**config.mk**
```make
export PLATFORM = asap7
export DESIGN_NAME = axis_pipe_share_arb
export DESIGN_NICKNAME = d
export VERILOG_FILES = /design/src/rtl/axis_pipe_share_pkg.sv /design/src/rtl/axis_pipe_share_arb_demux.sv /design/src/rtl/axis_pipe_share_arb.sv
export SDC_FILE = /design/constraint.sdc
export NUM_CORES = 1
export LEC_CHECK = 0
export BUFFER_PORTS_ARGS = -buffer_cell BUFx2_ASAP7_75t_R
export CAP_MARGIN = 40
export CORE_ASPECT_RATIO = 0.6
export CORE_UTILIZATION = 43
export CORNER = TC
export CTS_CLUSTER_SIZE = 25
export DETAILED_ROUTE_END_ITERATION = 12
export PLACE_DENSITY_LB_ADDON = 0.15
export RECOVER_POWER = 25
export SYNTH_ARGS = -nofsm -noshare
export SYNTH_HDL_FRONTEND = slang
export SYNTH_SLANG_ARGS = --single-unit
```
**constraint.sdc**
```tcl
# times in ps, capacitances in fF
create_clock -name aclk -period 410 [get_ports aclk]
set_clock_uncertainty 5 [all_clocks]
set_input_delay 82 -clock aclk [delete_from_list [all_inputs] [get_ports aclk]]
set_output_delay 82 -clock aclk [all_outputs]
set_load 2 [all_outputs]
```
**src/rtl/axis_pipe_share_pkg.sv**
```systemverilog
// axis_pipe_share_pkg
// Shared types and helpers for the axis_pipe_share_arb slice.
//   arb_state_e : arbiter FSM states (IDLE arbitrates, GRANT moves beats)
//   rr_pick     : round-robin search over a 16-bit valid vector, starting
//                 from last+1. Callers zero-pad valid above their requester
//                 count, so the modulo-16 wrap gives the same winner as a
//                 modulo-NUM wrap.
package axis_pipe_share_pkg;

  typedef enum logic {
    IDLE  = 1'b0,
    GRANT = 1'b1
  } arb_state_e;

  localparam int RR_MAX = 16;
  localparam int RR_IW  = 4;

  function automatic logic [RR_IW-1:0] rr_pick(input logic [RR_MAX-1:0] valid,
                                               input logic [RR_IW-1:0]  last);
    logic [RR_IW-1:0] idx;
    logic             found;
    rr_pick = last;
    found   = 1'b0;
    // k = RR_MAX wraps idx back to last itself, so it is considered last.
    for (int k = 1; k <= RR_MAX; k++) begin
      idx = last + RR_IW'(k);
      if (!found && valid[idx]) begin
        rr_pick = idx;
        found   = 1'b1;
      end
    end
  endfunction

endpackage

```
**src/rtl/axis_pipe_share_arb_demux.sv**
```systemverilog
// axis_tid_demux
// Combinational return-path demux: steers one return stream to NUM
// per-requester outputs by r_tid. Data and last fan out to every requester;
// only the addressed valid bit is raised. An r_tid outside 0..NUM-1 is
// accepted and dropped so a corrupt id can never stall the pipe.
// Ports:
//   r_tvalid/r_tdata/r_tlast/r_tid  in   return beat from the shared pipe
//   r_tready                        out  ready back to the pipe
//   o_tvalid/o_tdata/o_tlast        out  per-requester return streams
//   o_tready                        in   per-requester ready
module axis_tid_demux #(
  parameter int NUM   = 4,
  parameter int DSIZE = 32,
  localparam int TW   = $clog2(NUM)
) (
  input  logic                 r_tvalid,
  input  logic [DSIZE-1:0]     r_tdata,
  input  logic                 r_tlast,
  input  logic [TW-1:0]        r_tid,
  output logic                 r_tready,
  output logic [NUM-1:0]       o_tvalid,
  output logic [NUM*DSIZE-1:0] o_tdata,
  output logic [NUM-1:0]       o_tlast,
  input  logic [NUM-1:0]       o_tready
);

  logic tid_ok;

  assign tid_ok  = (int'(r_tid) < NUM);
  assign o_tdata = {NUM{r_tdata}};
  assign o_tlast = {NUM{r_tlast}};

  always_comb begin
    o_tvalid = '0;
    r_tready = 1'b1;
    if (tid_ok) begin
      o_tvalid[r_tid] = r_tvalid;
      r_tready        = o_tready[r_tid];
    end
  end

endmodule

```
**src/rtl/axis_pipe_share_arb.sv**
```systemverilog
// axis_pipe_share_arb
// Shares one pipelined stream resource among NUM requesters. A two-state
// FSM arbitrates round robin (one bubble cycle per arbitration), a single
// output register drives the merged m stream tagged with the requester id,
// and a credit counter caps the beats in flight between s acceptance and
// r return at CREDITS. Return beats are demuxed back by r_tid.
// Build option:
//   AXIS_PIPE_SHARE_PKT_LOCK_EN defined   -> grant held until the granted
//                                            requester's tlast beat is taken
//   AXIS_PIPE_SHARE_PKT_LOCK_EN undefined -> grant released after every beat
// Ports:
//   aclk, aresetn                   clock, async active-low reset
//   s_tvalid/s_tdata/s_tlast        in   per-requester input streams
//   s_tready                        out  per-requester ready
//   m_tvalid/m_tdata/m_tlast/m_tid  out  merged stream into the pipe
//   m_tready                        in   pipe ready
//   r_tvalid/r_tdata/r_tlast/r_tid  in   return stream from the pipe
//   r_tready                        out  return ready
//   o_tvalid/o_tdata/o_tlast        out  per-requester return streams
//   o_tready                        in   per-requester return ready
module axis_pipe_share_arb
  import axis_pipe_share_pkg::*;
#(
  parameter int NUM     = 4,
  parameter int DSIZE   = 32,
  parameter int CREDITS = 8,
  localparam int TW     = $clog2(NUM),
  localparam int CW     = $clog2(CREDITS + 1)
) (
  input  logic                 aclk,
  input  logic                 aresetn,
  input  logic [NUM-1:0]       s_tvalid,
  input  logic [NUM*DSIZE-1:0] s_tdata,
  input  logic [NUM-1:0]       s_tlast,
  output logic [NUM-1:0]       s_tready,
  output logic                 m_tvalid,
  output logic [DSIZE-1:0]     m_tdata,
  output logic                 m_tlast,
  output logic [TW-1:0]        m_tid,
  input  logic                 m_tready,
  input  logic                 r_tvalid,
  input  logic [DSIZE-1:0]     r_tdata,
  input  logic                 r_tlast,
  input  logic [TW-1:0]        r_tid,
  output logic                 r_tready,
  output logic [NUM-1:0]       o_tvalid,
  output logic [NUM*DSIZE-1:0] o_tdata,
  output logic [NUM-1:0]       o_tlast,
  input  logic [NUM-1:0]       o_tready
);

  arb_state_e       state, state_nxt;
  logic [TW-1:0]    grant, last;
  logic [CW-1:0]    count;
  logic [RR_IW-1:0] pick;
  logic             s_ok, s_hs, r_hs, grant_end;

  // The credit check looks only at the registered count; a return in the
  // same cycle frees its credit for the following cycle.
  assign s_ok = (state == GRANT) && (!m_tvalid || m_tready) && (count < CW'(CREDITS));
  assign s_hs = s_ok && s_tvalid[grant];
  assign r_hs = r_tvalid && r_tready;

  always_comb begin
    s_tready        = '0;
    s_tready[grant] = s_ok;
  end

`ifdef AXIS_PIPE_SHARE_PKT_LOCK_EN
  assign grant_end = s_tlast[grant];
`else
  assign grant_end = 1'b1;
`endif

  assign pick = rr_pick(RR_MAX'(s_tvalid), RR_IW'(last));

  // Arbitration FSM
  always_ff @(posedge aclk or negedge aresetn) begin
    if (!aresetn) state <= IDLE;
    else          state <= state_nxt;
  end

  always_comb begin
    state_nxt = state;
    case (state)
      IDLE:    if (|s_tvalid)             state_nxt = GRANT;
      GRANT:   if (s_hs && grant_end)     state_nxt = IDLE;
      default:                            state_nxt = IDLE;
    endcase
  end

  always_ff @(posedge aclk or negedge aresetn) begin
    if (!aresetn) begin
      grant <= '0;
      last  <= TW'(NUM - 1);
    end else begin
      if (state == IDLE && |s_tvalid) grant <= pick[TW-1:0];
      if (state == GRANT && s_hs && grant_end) last <= grant;
    end
  end

  // Output register stage
  always_ff @(posedge aclk or negedge aresetn) begin
    if (!aresetn) begin
      m_tvalid <= 1'b0;
      m_tdata  <= '0;
      m_tlast  <= 1'b0;
      m_tid    <= '0;
    end else if (s_hs) begin
      m_tvalid <= 1'b1;
      m_tdata  <= s_tdata[int'(grant)*DSIZE +: DSIZE];
      m_tlast  <= s_tlast[grant];
      m_tid    <= grant;
    end else if (m_tready) begin
      m_tvalid <= 1'b0;
    end
  end

  // Credit counter; a return with nothing outstanding is absorbed at zero.
  always_ff @(posedge aclk or negedge aresetn) begin
    if (!aresetn) begin
      count <= '0;
    end else begin
      case ({s_hs, r_hs})
        2'b10:   count <= count + CW'(1);
        2'b01:   if (count != '0) count <= count - CW'(1);
        default: count <= count;
      endcase
    end
  end

  axis_tid_demux #(
    .NUM   (NUM),
    .DSIZE (DSIZE)
  ) u_demux (
    .r_tvalid (r_tvalid),
    .r_tdata  (r_tdata),
    .r_tlast  (r_tlast),
    .r_tid    (r_tid),
    .r_tready (r_tready),
    .o_tvalid (o_tvalid),
    .o_tdata  (o_tdata),
    .o_tlast  (o_tlast),
    .o_tready (o_tready)
  );

endmodule
```
* Word-level counts from Yosys, hierarchy flattened
Cells that the tools add are included.
Operators by class: div/mod/pow operators 0, $lt $le $gt $ge 21, shifts and indexed selects 1, eq/ne operators 3, mux-type cells 80, add/sub/neg operators 17, multipliers 0, bitwise operators 3, reductions and logical operators 45
Operators with widths (count):
- 128-bit by 8-bit variable part select with 32-bit output | 1
- 1-bit binary-select mux with 4-bit select | 15
- 4-bit by 5-bit < comparator with 1-bit output, second input constant | 12
- 1-bit two-way mux | 40
- 2-bit two-way mux | 16
- 1-bit logical AND | 23
- 2-bit by 3-bit adder with 4-bit output, second input constant | 4
- 2-bit by 4-bit adder with 4-bit output, second input constant | 4
- 1-bit zero test | 16
- 3-bit by 5-bit < comparator with 1-bit output, second input constant | 3
- 3-bit by 3-bit adder with 4-bit output, second input constant | 2
- 4-bit AND | 2
- 1-bit binary-select mux with 2-bit select | 4
- 4-bit one-hot mux with 2 select lines | 1
- 2-bit by 2-bit adder with 3-bit output, second input constant | 2
- 2-bit by 3-bit < comparator with 1-bit output, second input constant | 2
- 2-bit by 5-bit < comparator with 1-bit output, second input constant | 1
- 3-bit by 1-bit adder with 4-bit output, second input constant | 1
- 3-bit by 2-bit adder with 4-bit output, second input constant | 1
- 4-bit by 1-bit adder with 4-bit output, second input constant | 1
- 1-bit demux with 2-bit select | 2
- 2-bit by 1-bit greater-or-equal comparator with 1-bit output, second input constant | 2
- 4-bit < comparator, second input constant | 1
- 4-bit two-way mux | 1
- other kinds (12) | 13
Word-level totals: memories 0, output and inout port bits 177, memory bits (read-only) 0, flip-flop bits (word level) 45, bits in writable memories 0, latch bits 0, bits of input ports 179, word-level logic and storage cells 178

* Logic depth before layout (Yosys ltp)
Gate-level depths: netlist (run 1).
depth after elaboration 49, depth in mapped cells 11, mapped depth without buffers 10

* By module
Synthesis (run 1) repeated with hierarchy kept, for this count alone.
Second synthesis, totals: cells, all modules 589, area total of the unflattened synthesis 61.615 sq um
Modules (own cells, without submodules):
- axis_pipe_share_arb | seq. area each 17.059 sq um, cells each 444, times used 1, area an instance 50.913 sq um
- axis_tid_demux | seq. area each 0.000 sq um, cells each 145, times used 1, area an instance 10.702 sq um

* Worst setup path before layout (run 1)
Ideal clock, no wire load.
kind input port to flip-flop, start in r_tid[0], end reg count[2], arrival 300.8 ps, required time 386.1 ps, buffers on the path 0, setup slack 85.3 ps, stages on the path 10, library setup time 18.9 ps, cells stage by stage INVx1 > OA211x2 > AO211x2 > OR2x2 > INVx2 > FAx1 > INVx1 > OR2x2 > OAI22x1 > XNOR2x2
Between the ends: longest elaborated chain between the ends 6, elaborated cells between the ends (all ways) 9, those cells by class 3 x eq/ne; 3 x mux; 3 x reduce/logical
RTL lines:
- from (decl) | line axis_pipe_share_arb.sv:44 | input logic [TW-1:0] r_tid,
- 1-bit binary-select mux with 2-bit select * | line axis_pipe_share_arb_demux.sv:38 | r_tready = o_tready[r_tid];
- 1-bit two-way mux (not written as such) * | line axis_pipe_share_arb_demux.sv:38
- 1-bit logical AND * | line axis_pipe_share_arb.sv:62 | assign r_hs = r_tvalid && r_tready;
- 2-bit by 1-bit == test with 1-bit output / 2-bit == test (equally long branches) | line axis_pipe_share_arb.sv:124 | case ({s_hs, r_hs})
- 2-bit != test (no line) / 2-bit nonzero test (equally long branches)
- 2-bit AND reduction (no line)
- to (signal assigned) | line axis_pipe_share_arb.sv:125 | 2'b10: count <= count + CW'(1);
- to (signal assigned) | line axis_pipe_share_arb.sv:126 | 2'b01: if (count != '0) count <= count - CW'(1);
- to (signal assigned) | line axis_pipe_share_arb.sv:127 | default: count <= count;
- to (decl) | line axis_pipe_share_arb.sv:54 | logic [CW-1:0] count;
Every way passes the cells marked *; elsewhere a longest branch is shown, timed or not. The select of a mux whose other input is x is not followed. A chain may end at the register's enable or synchronous reset.

* Worst setup path in the final report (run 1)
start reg grant[0], end out s_tready[2]
Between the ends: longest elaborated chain between the ends 5, elaborated cells between the ends (all ways) 6, those cells by class 2 x order compare; 2 x mux; 1 x bitwise; 1 x reduce/logical
RTL lines:
- from (decl) | line axis_pipe_share_arb.sv:53 | logic [TW-1:0] grant, last;
- from (signal assigned) | line axis_pipe_share_arb.sv:97 | if (state == IDLE && |s_tvalid) grant <= pick[TW-1:0];
- 2-bit by 3-bit < comparator with 1-bit output (not written as such) / 2-bit by 1-bit greater-or-equal comparator with 1-bit output (equally long branches) | line axis_pipe_share_arb.sv:66 | s_tready[grant] = s_ok;
- 1-bit logical AND (not written as such) | line axis_pipe_share_arb.sv:66
- 1-bit two-way mux (not written as such) | line axis_pipe_share_arb.sv:66
- 1-bit demux with 2-bit select * | line axis_pipe_share_arb.sv:66
- 4-bit AND (no line) *
- to (decl) | line axis_pipe_share_arb.sv:35 | output logic [NUM-1:0] s_tready,
Every way passes the cells marked *; elsewhere a longest branch is shown, timed or not.

==> results.cfg, run 1 <==
[detailed_routing]
drt_iter0_drc = 83
wl_m4_um = 242
wl_m3_um = 520
drc_errors = 0
m2_length_um = 577
firstDrtPassIters = 4
wl_mm = 1.48
antenna_left = 0
vias = 4946
via_per_inst = 6.67
wl_per_cell_um = 1.99

[critical_path]
arrival_ps = 303
start_kind = register
crit_path_cell_trace = BUFx6f -> AND3x1 -> BUFx2
end_kind = primary output
reg2reg_slack_ps = 72
crit_path_top_delay_cell = DFFASRHQNx1
worstSetupPathType = reg2out
r2r_end = count[2]
r2r-start = grant[0]
crit_path_max_incr_delay_ps = 83
worst-path-max-fanout = 98
ff2ff_path_depth = 7
cp_data_required_time_ps = 323

[synth]
ys_ff_latch = 45
syn_inst = 588
syn_avg_cell_area_um2 = 0.104
synth_most_common_cell = BUFx2
synth.area.top_cells = DFFASRHQNx1 28%, BUFx2 19%, OA211x2 13%
syn-cell-area_um2 = 61.4
yosysWarnings = 1
post_synth_num_cell_types = 27
synthTopCellsByCount = 156 x BUFx2, 117 x INVx1, 72 x NAND2x1, 71 x OA211x2, 45 x DFFASRHQNx1
async_flop_share_pct = 100
synth_ff_type = DFFASRHQNx1
synth.top_cell.area_share_pct = 27.8
yosysTopAreaCell = DFFASRHQNx1
ys_seq_area_share_pct = 27.8

[floorplan]
rows = 33
pin_count = 356
die_w_um = 17.4
initial_core_util_pct = 44.7
fp.dieH_um = 11.3
coreArea_um2 = 137
die-area_um2 = 196

[placement]
placed_cells = 733
place.port_buffers = 190
place.gp.congestion = 0.559
hpwl_mm = 1.16
placed_area_um2 = 67.7

[cts]
clkTransAtPathRegs_ps = 25
postCtsHoldBufs = 0
worstSkewPairLatency_ps = 57
root_buffer = BUFx4
cts_setup_buffers = 0
cts_made_buffers = 5
htree_levels = 2
cts_tree = done
cts_buffer_depth = 2
cts.sinks = 45
cts-resized-gates = 0

[power]
total_leakage_power_nw = 47.6
power_density_nw_per_um2 = 16000
power_mw = 1.10
irDropWorstVdd_mv = 5.64

[timing]
maxSlewViolCount = 0
finalHoldViolCount = 0
setup-violations-final = 0
min_period_over_period_pct = 95.2
min_period_ps = 390
timing.fmax_mhz = 2560
rsz0062_at_grt = no
setup_tns_ps = 0
worst_pin_slew_ps = 191
slew-limit-headroom_pct = 40.3

[layout]
fillers = 813
postLayoutCellArea_um2 = 68.6
multi_input_area_um2 = 26.9
n_antenna_cell = 0
layout.nets = 854
final_core_util_pct = 50.0
regArea_um2 = 17.1
drive_above_1_share_pct = 43.7
synthToLayoutAreaGrowth_pct = 11.9
final_cells = 741

[global_route]
grt_usage_pct = 8.98
grt_pass1_wl_mm = 2.25
grt_remaining_overflow = 0
grt_pass1_vias = 4557
grt_max_degree = 99

[run_status]
status = finished clean

[worst_hold_path]
hold_class = in2async

[flow_run]
maxCapViolCount = 0
## cell type report
cell class,count,share of cell area (%)
flip-flops and latches,45,24.9
inverters,118,7.54
well taps,66,2.80
repair buffers,198,21.3
tie cells,45,2.87
clock buffers,8,1.44
multi-input cells,261,39.2
## registers in the layout, summed over array words and instances (netlist names)
| signal | cells |
|---|---|
| grant | 2 |
| state | 1 |
| count | 4 |
| last | 2 |
| m_tlast | 1 |
| m_tdata | 32 |
| m_tvalid | 1 |
| m_tid | 2 |
## routing by layer
layer	vias to the layer above	global-route usage [%]	share of wire [%]
M1	1855	-	-
M2	2451	21.4	39
M3	368	13.4	35
M4	165	5.78	16
M5	105	2.93	7.0
M6	2	2.14	2.2
M7	-	0	0
## worst max-delay path, delay by kind of cell, from the launching register on
family | cells | cell delay [ps]
flops | 1 | 83
simple gates | 1 | 45
buf+inv | 2 | 82
## where the power goes
part	total [mW]	internal [mW]	switching, mW	leakage (nW)
clock network	0.0853	0.0449	0.0404	1.28
registers	0.290	0.231	0.0595	7.87
logic	0.721	0.335	0.386	38.4
## logic make-up (layout without fill, tap and decap cells)
family	after synthesis	in the layout	synth area share, %
AO/OA/AOI/OAI	126	126	24.0
XOR/XNOR	2	2	0.547
adder cells (fa/ha/maj)	1	1	0.333
buffers and inverters	281	324	28.3
flip-flops	45	45	27.8
other	1	45	0.0713
AND/OR/NAND/NOR	132	132	18.9
## worst max path at each step
stage,to,slack [ps],from
6_report,s_tready[2],20,grant[0]
5_1_grt,s_tready[1],5,grant[0]
4_1_cts,s_tready[3],16,grant[0]
3_5_place_dp,count[2],42,r_tid[0]
3_3_place_gp,count[2],49,r_tid[0]
2_1_floorplan,count[2],85,r_tid[0]
## cell usage in the layout, fill, tap and decap left out, drive strengths merged, types with 3 or more instances in the layout
cell type and n:
BUF 206, INV 118, NAND2 73, OA211 71, DFFASRHQN 45, TIEHI 45, OR3 38, OAI21 36
AND3 9, AOI21 7, OA21 6, OR2 5, NOR2 3, AND2 3
## through the flow
| step | hold slack (ps) | setup WS (ps) |
|---|---|---|
| final | 30.3 | 19.7 |
| after global routing | 29.2 | 5.50 |
| after CTS | 32.4 | 15.8 |
| after detailed placement | 51.5 | 41.7 |
| after global placement | 51.0 | 48.8 |
| after floorplan | 49.8 | 85.3 |
Power figures use the tool's default switching activity.
==> run 2: changes to the inputs <==
--- a/config.mk
+++ b/config.mk
@@ -15,3 +15,2 @@
 export PLACE_DENSITY_LB_ADDON = 0.15
-export RECOVER_POWER = 25
 export SYNTH_ARGS = -nofsm -noshare
==> constraint.sdc (replaced) <==
# times in ps, capacitances in fF
create_clock -name aclk -period 410 [get_ports aclk]
set_clock_uncertainty 5 [all_clocks]
set_input_delay 20.5 -clock aclk [delete_from_list [all_inputs] [get_ports aclk]]
set_output_delay 20.5 -clock aclk [all_outputs]
set_load 2 [all_outputs]
==> run 2 against run 1 <==
Fmax increased by 4.4%. Final cell count increased by 0.67%. Sequential power increased by 1%. Sequential share of layout area decreased by 0.068 points. Power decreased by 1.4%. Critical path type is now reg2reg. Largest power group unchanged.
==> results.cfg, run 2 (same netlist as run 1, synthesis figures left out) <==
[run_status]
status = finished clean

[floorplan]
pin_count = 356
die_w_um = 17.4
fp.dieH_um = 11.3
coreArea_um2 = 137
die-area_um2 = 196
rows = 33
initial_core_util_pct = 44.7

[detailed_routing]
drc_errors = 0
wl_mm = 1.49
wl_per_cell_um = 2.00
firstDrtPassIters = 4
via_per_inst = 6.67
antenna_left = 0
drt_iter0_drc = 90
vias = 4976

[cts]
root_buffer = BUFx4
cts-resized-gates = 0
clkTransAtPathRegs_ps = 25
cts_buffer_depth = 2
htree_levels = 2
cts.sinks = 45
cts_tree = done
cts_setup_buffers = 0
cts_made_buffers = 5
worstSkewPairLatency_ps = 57

[placement]
place.gp.congestion = 0.571
placed_area_um2 = 67.6
pre_cts_ws_ps = 35.3
place.port_buffers = 190
hpwl_mm = 1.17
placed_cells = 733

[power]
power_mw = 1.08
p_sw_uw = 483
pwr-share-clk_pct = 6.9
intPower_uw = 598
combPwrFrac_pct = 65.9
p_seq_share_pct = 27.2
p_sw_share_pct = 44.7
irDropWorstVdd_mv = 5.14
total_leakage_power_nw = 47.6
power_density_nw_per_um2 = 15700

[timing]
slew-limit-headroom_pct = 47.3
timing.final.ws_setup_ps = 36.2
maxSlewViolCount = 0
setup-violations-final = 0
setup_tns_ps = 0
timing.fmax_mhz = 2680
min_period_ps = 374
finalHoldViolCount = 0
hold_ws_ps = 4.37
worst_pin_slew_ps = 169
rsz0062_at_grt = no
min_period_over_period_pct = 91.2

[layout]
layout_commonest_cell = BUFx2
fillers = 802
layout.nets = 860
regMostFlops = m_tdata
drive_above_1_share_pct = 44.1
final_cells = 746
n_antenna_cell = 0
mostFrequentLayoutCells = 196 x BUFx2, 117 x INVx1, 72 x NAND2x1
largest_register_ffs = 32
final_core_util_pct = 50.2
synthToLayoutAreaGrowth_pct = 12.2
postLayoutCellArea_um2 = 68.8
largestRegisters = m_tdata (32), count (4)

[global_route]
grt_usage_pct = 8.96
grt_max_degree = 52
grt_pass1_vias = 4672
grt_remaining_overflow = 0
grt_pass1_wl_mm = 2.26

[critical_path]
worst-path-max-fanout = 37
worstSetupPathType = reg2reg
end_kind = register
crit_path_top_delay_cell = DFFASRHQNx1
cp_data_required_time_ps = 448
r2r-start = grant[1]
start_kind = register
crit_path_max_incr_delay_ps = 96
crit_path_cell_trace = INVx1 -> AOI211x1 -> BUFx3 -> NAND2x2 -> OAI22x1 -> XNOR2x2
arrival_ps = 412
crit_path_start = grant[1]

[worst_hold_path]
hold_class = in2reg
worstHoldStart = m_tready

[flow_run]
maxCapViolCount = 0
-- run 2: worst max-delay path: cells and delay by family (launching register included) --
| family | cells | cell delay [ps] |
|---|---|---|
| simple gates | 1 | 42 |
| xor+xnor | 1 | 30 |
| compound gates | 2 | 52 |
| buf+inv | 2 | 129 |
| flops | 1 | 96 |
-- run 2: path summary, 6_finish.rpt --
path,end,cells past startpoint,slack (ps)
max in group asynchronous,m_tdata[21],5,336
setup / recovery,count[2],6,36
setup reg to reg,count[2],6,36
min in group asynchronous,last[0],5,15
hold reg to reg,m_tlast,1,50
hold / removal,m_tvalid,4,4
-- run 2: layer usage --
metal  vias up  track usage (%)  routed length [um]
M4         160             5.20                 213
M7           -                0                   0
M6           2             2.14                  33
M3         367             13.7                 538
M1        1866                -                   -
M2        2475             21.6                 607
M5         106             2.71                  98
-- run 2: cell type report --
cell class	count	area [um2]	area share (%)
Sequential cell	45	17.1	24.8
Tie cell	45	1.97	2.86
Clock buffer	6	0.714	1.04
Timing Repair Buffer	204	15.0	21.8
Inverter	118	5.18	7.52
Tap cell	66	1.92	2.80
Multi-Input combinational cell	261	26.9	39.1
Clock inverter	1	0.0729	0.106
-- run 2: repair_timing --
item                                    CTS  global route
endpoints found under the hold margin    23             0
hold buffers                              6             0
endpoints found under the setup margin    0             0
-- run 2: power by group through the flow --
stage	Combinational [mW]	Clock (mW)	Sequential, mW
after global placement	0.708	0	0.297
after global routing	0.752	0.0796	0.300
final	0.712	0.0746	0.294
after CTS	0.717	0.0764	0.295
after floorplan	0.639	0	0.285
after detailed placement	0.715	0	0.298
==> run 3: changes to the inputs <==
- ABC_AREA: not set -> 1
- CORE_UTILIZATION: 43 -> 42
==> run 3 against run 2 <==
Area after synthesis fell by 6.1%. Cell area fell by 4.3%. Via count fell by 5.8%. Synthesized cell count fell by 14%. Global-route usage rose by 0.69 points. Utilization fell by 1.1 points. Largest cell class unchanged. Clock power barely moved.
==> results.cfg, run 3 <==
[placement]
placed_cells = 658
place.port_buffers = 190
hpwl_mm = 1.22
place.gp.congestion = 0.599

[layout]
final_core_util_pct = 49.0
layout.nets = 784
largestRegisters = m_tdata (32), count (4)
fillers = 715
regArea_um2 = 17.1
drive_above_1_share_pct = 44.4
layout_commonest_cell = BUFx2
mostFrequentLayoutCells = 195 x BUFx2, 66 x AO22x1, 59 x INVx1
largest_register_ffs = 32
n_antenna_cell = 0
regMostFlops = m_tdata
synthToLayoutAreaGrowth_pct = 14.3
final_cells = 670
multi_input_area_um2 = 26.5

[synth]
synthTopCellsByCount = 153 x BUFx2, 66 x AO22x1, 59 x INVx1, 45 x DFFASRHQNx1, 40 x AO21x1
syn_avg_cell_area_um2 = 0.114
syn-cell-area_um2 = 57.6
synth_simple_gate_area_share_pct = 11.4
ys_seq_area_share_pct = 29.6
synth.area.top_cells = DFFASRHQNx1 30%, BUFx2 19%, AO22x1 15%
synth.top_cell.area_share_pct = 29.6
synth_fa_ha_area_share_pct = 0.354
syn_inst = 505
synth_comb_area_leader = compound AO/OA/AOI/OAI gates
synth_compound_area_share_pct = 32.9
yosysWarnings = 1
synthXorXnorAreaFrac_pct = 1.42
async_flop_share_pct = 100
yosysTopAreaCell = DFFASRHQNx1
synth_ff_type = DFFASRHQNx1
post_synth_num_cell_types = 25
ys_ff_latch = 45
synth_most_common_cell = BUFx2

[run_status]
status = finished clean

[critical_path]
r2r_end = count[2]
ff2ff_path_depth = 10
crit_path_start = grant[0]
cp_data_required_time_ps = 446
crit_path_cell_trace = INVx2 -> NOR2x1 -> NAND2x1 -> NAND2x1 -> OAI21x1 -> BUFx3 -> NOR2x1 -> AOI21x1 -> OAI21x1 -> NAND2x1
r2r-start = grant[0]
crit_path_top_delay_cell = DFFASRHQNx1
arrival_ps = 379
end_kind = register
reg2reg_slack_ps = 67
worstSetupPathType = reg2reg
worst-path-max-fanout = 43
start_kind = register
cpMostUsedCell = NAND2x1
crit_path_max_incr_delay_ps = 84

[floorplan]
rows = 33
coreArea_um2 = 134
pin_count = 356
fp.dieH_um = 11.1
die-area_um2 = 190
initial_core_util_pct = 42.9
die_w_um = 17.1

[worst_hold_path]
holdPathEnd = grant[0]
holdPathStages = 5
hold_class = in2reg
worstHoldStart = s_tvalid[0]

[cts]
htree_levels = 2
clkTransAtPathRegs_ps = 25
worstSkewPairLatency_ps = 57
cts_made_buffers = 5
cts.sinks = 45
cts_tree = done
root_buffer = BUFx4
cts_buffer_depth = 2

[timing]
rsz0062_at_grt = no
min_period_over_period_pct = 83.8
setup-violations-final = 0
slew-limit-headroom_pct = 56.7
min_period_ps = 343
setup_tns_ps = 0
timing.fmax_mhz = 2910
maxSlewViolCount = 0
worst_pin_slew_ps = 138
finalHoldViolCount = 0

[global_route]
grt_remaining_overflow = 0
grt_pass1_vias = 4541
grt_usage_pct = 9.65
grt_pass1_wl_mm = 2.34
grt_max_degree = 44

[power]
irDropWorstVdd_mv = 4.91
power_density_nw_per_um2 = 14500
power_uw = 956
total_leakage_power_nw = 46.0

[detailed_routing]
drt_iter0_drc = 51
vias = 4687
firstDrtPassIters = 4
drc_errors = 0
via_per_inst = 7.00
antenna_left = 0
wl_mm = 1.55
wl_per_cell_um = 2.31

[flow_run]
maxCapViolCount = 0
-- run 3: how the worst max path moves through the flow --
stage	slack, ps	end
after floorplan	62	count[2]
after detailed placement	63	count[2]
final	67	count[2]
after global routing	48	count[3]
after CTS	63	count[2]
after global placement	73	count[2]
-- run 3: stage by stage --
| stage | hold WS (ps) | area [um2] | setup WS [ps] |
|---|---|---|---|
| after floorplan | -11.2 | 59.5 | 62.4 |
| after global placement | 31.0 | 64.7 | 72.6 |
| after detailed placement | 30.8 | 64.7 | 63.1 |
| after CTS | 11.2 | 65.8 | 63.2 |
| after global routing | 10.4 | 65.8 | 47.7 |
| final | 12.9 | 65.8 | 66.6 |
-- run 3: worst max-delay path: cells and delay by family (launching register included) --
family                 cells  cell delay, ps
AOI/OAI and AO/OA          3              60
buffers and inverters      2              86
DFF                        1              84
and+or+nand+nor            5              90
-- run 3: kinds of logic after synthesis --
group                      Yosys count
buffers and inverters              216
adders and majority gates            1
other                                1
and+or+nand+nor                     70
AOI/OAI and AO/OA                  167
xor gates and xnor gates             5
DFF                                 45
-- run 3: final cells by class --
cell class	count	area share, %
clock buffers	6	1.09
clock inverters	1	0.111
inverters	62	4.19
multi-input cells	243	40.3
flip-flops and latches	45	25.9
well taps	66	2.92
tie cells	45	2.99
repair buffers	202	22.5
-- run 3: power by group --
| part | switching, mW | total (mW) | leakage [nW] | internal [mW] |
|---|---|---|---|---|
| logic | 0.347 | 0.634 | 37.4 | 0.287 |
| clock network | 0.0413 | 0.0748 | 0.981 | 0.0334 |
| registers | 0.0359 | 0.247 | 7.54 | 0.212 |
| total | 0.424 | 0.956 | 46.0 | 0.532 |
-- run 3: timing repair --
action	in CTS	in global routing
hold endpoints to repair	17	0
setup endpoints to repair	0	0
setup buffers	0	0
hold buffers	5	0
gates resized for setup	0	0
-- run 3: layer usage --
layer / GRT usage, % / wire, um / vias up / share of wire (%)
M6: 3.58 / 61 / 4 / 3.9
M2: 22.3 / 607 / 2350 / 39
M4: 5.23 / 202 / 154 / 13
M1: - / - / 1696 / -
M3: 15.4 / 574 / 337 / 37
M5: 2.75 / 104 / 146 / 6.7
M7: 0 / 0 / - / 0
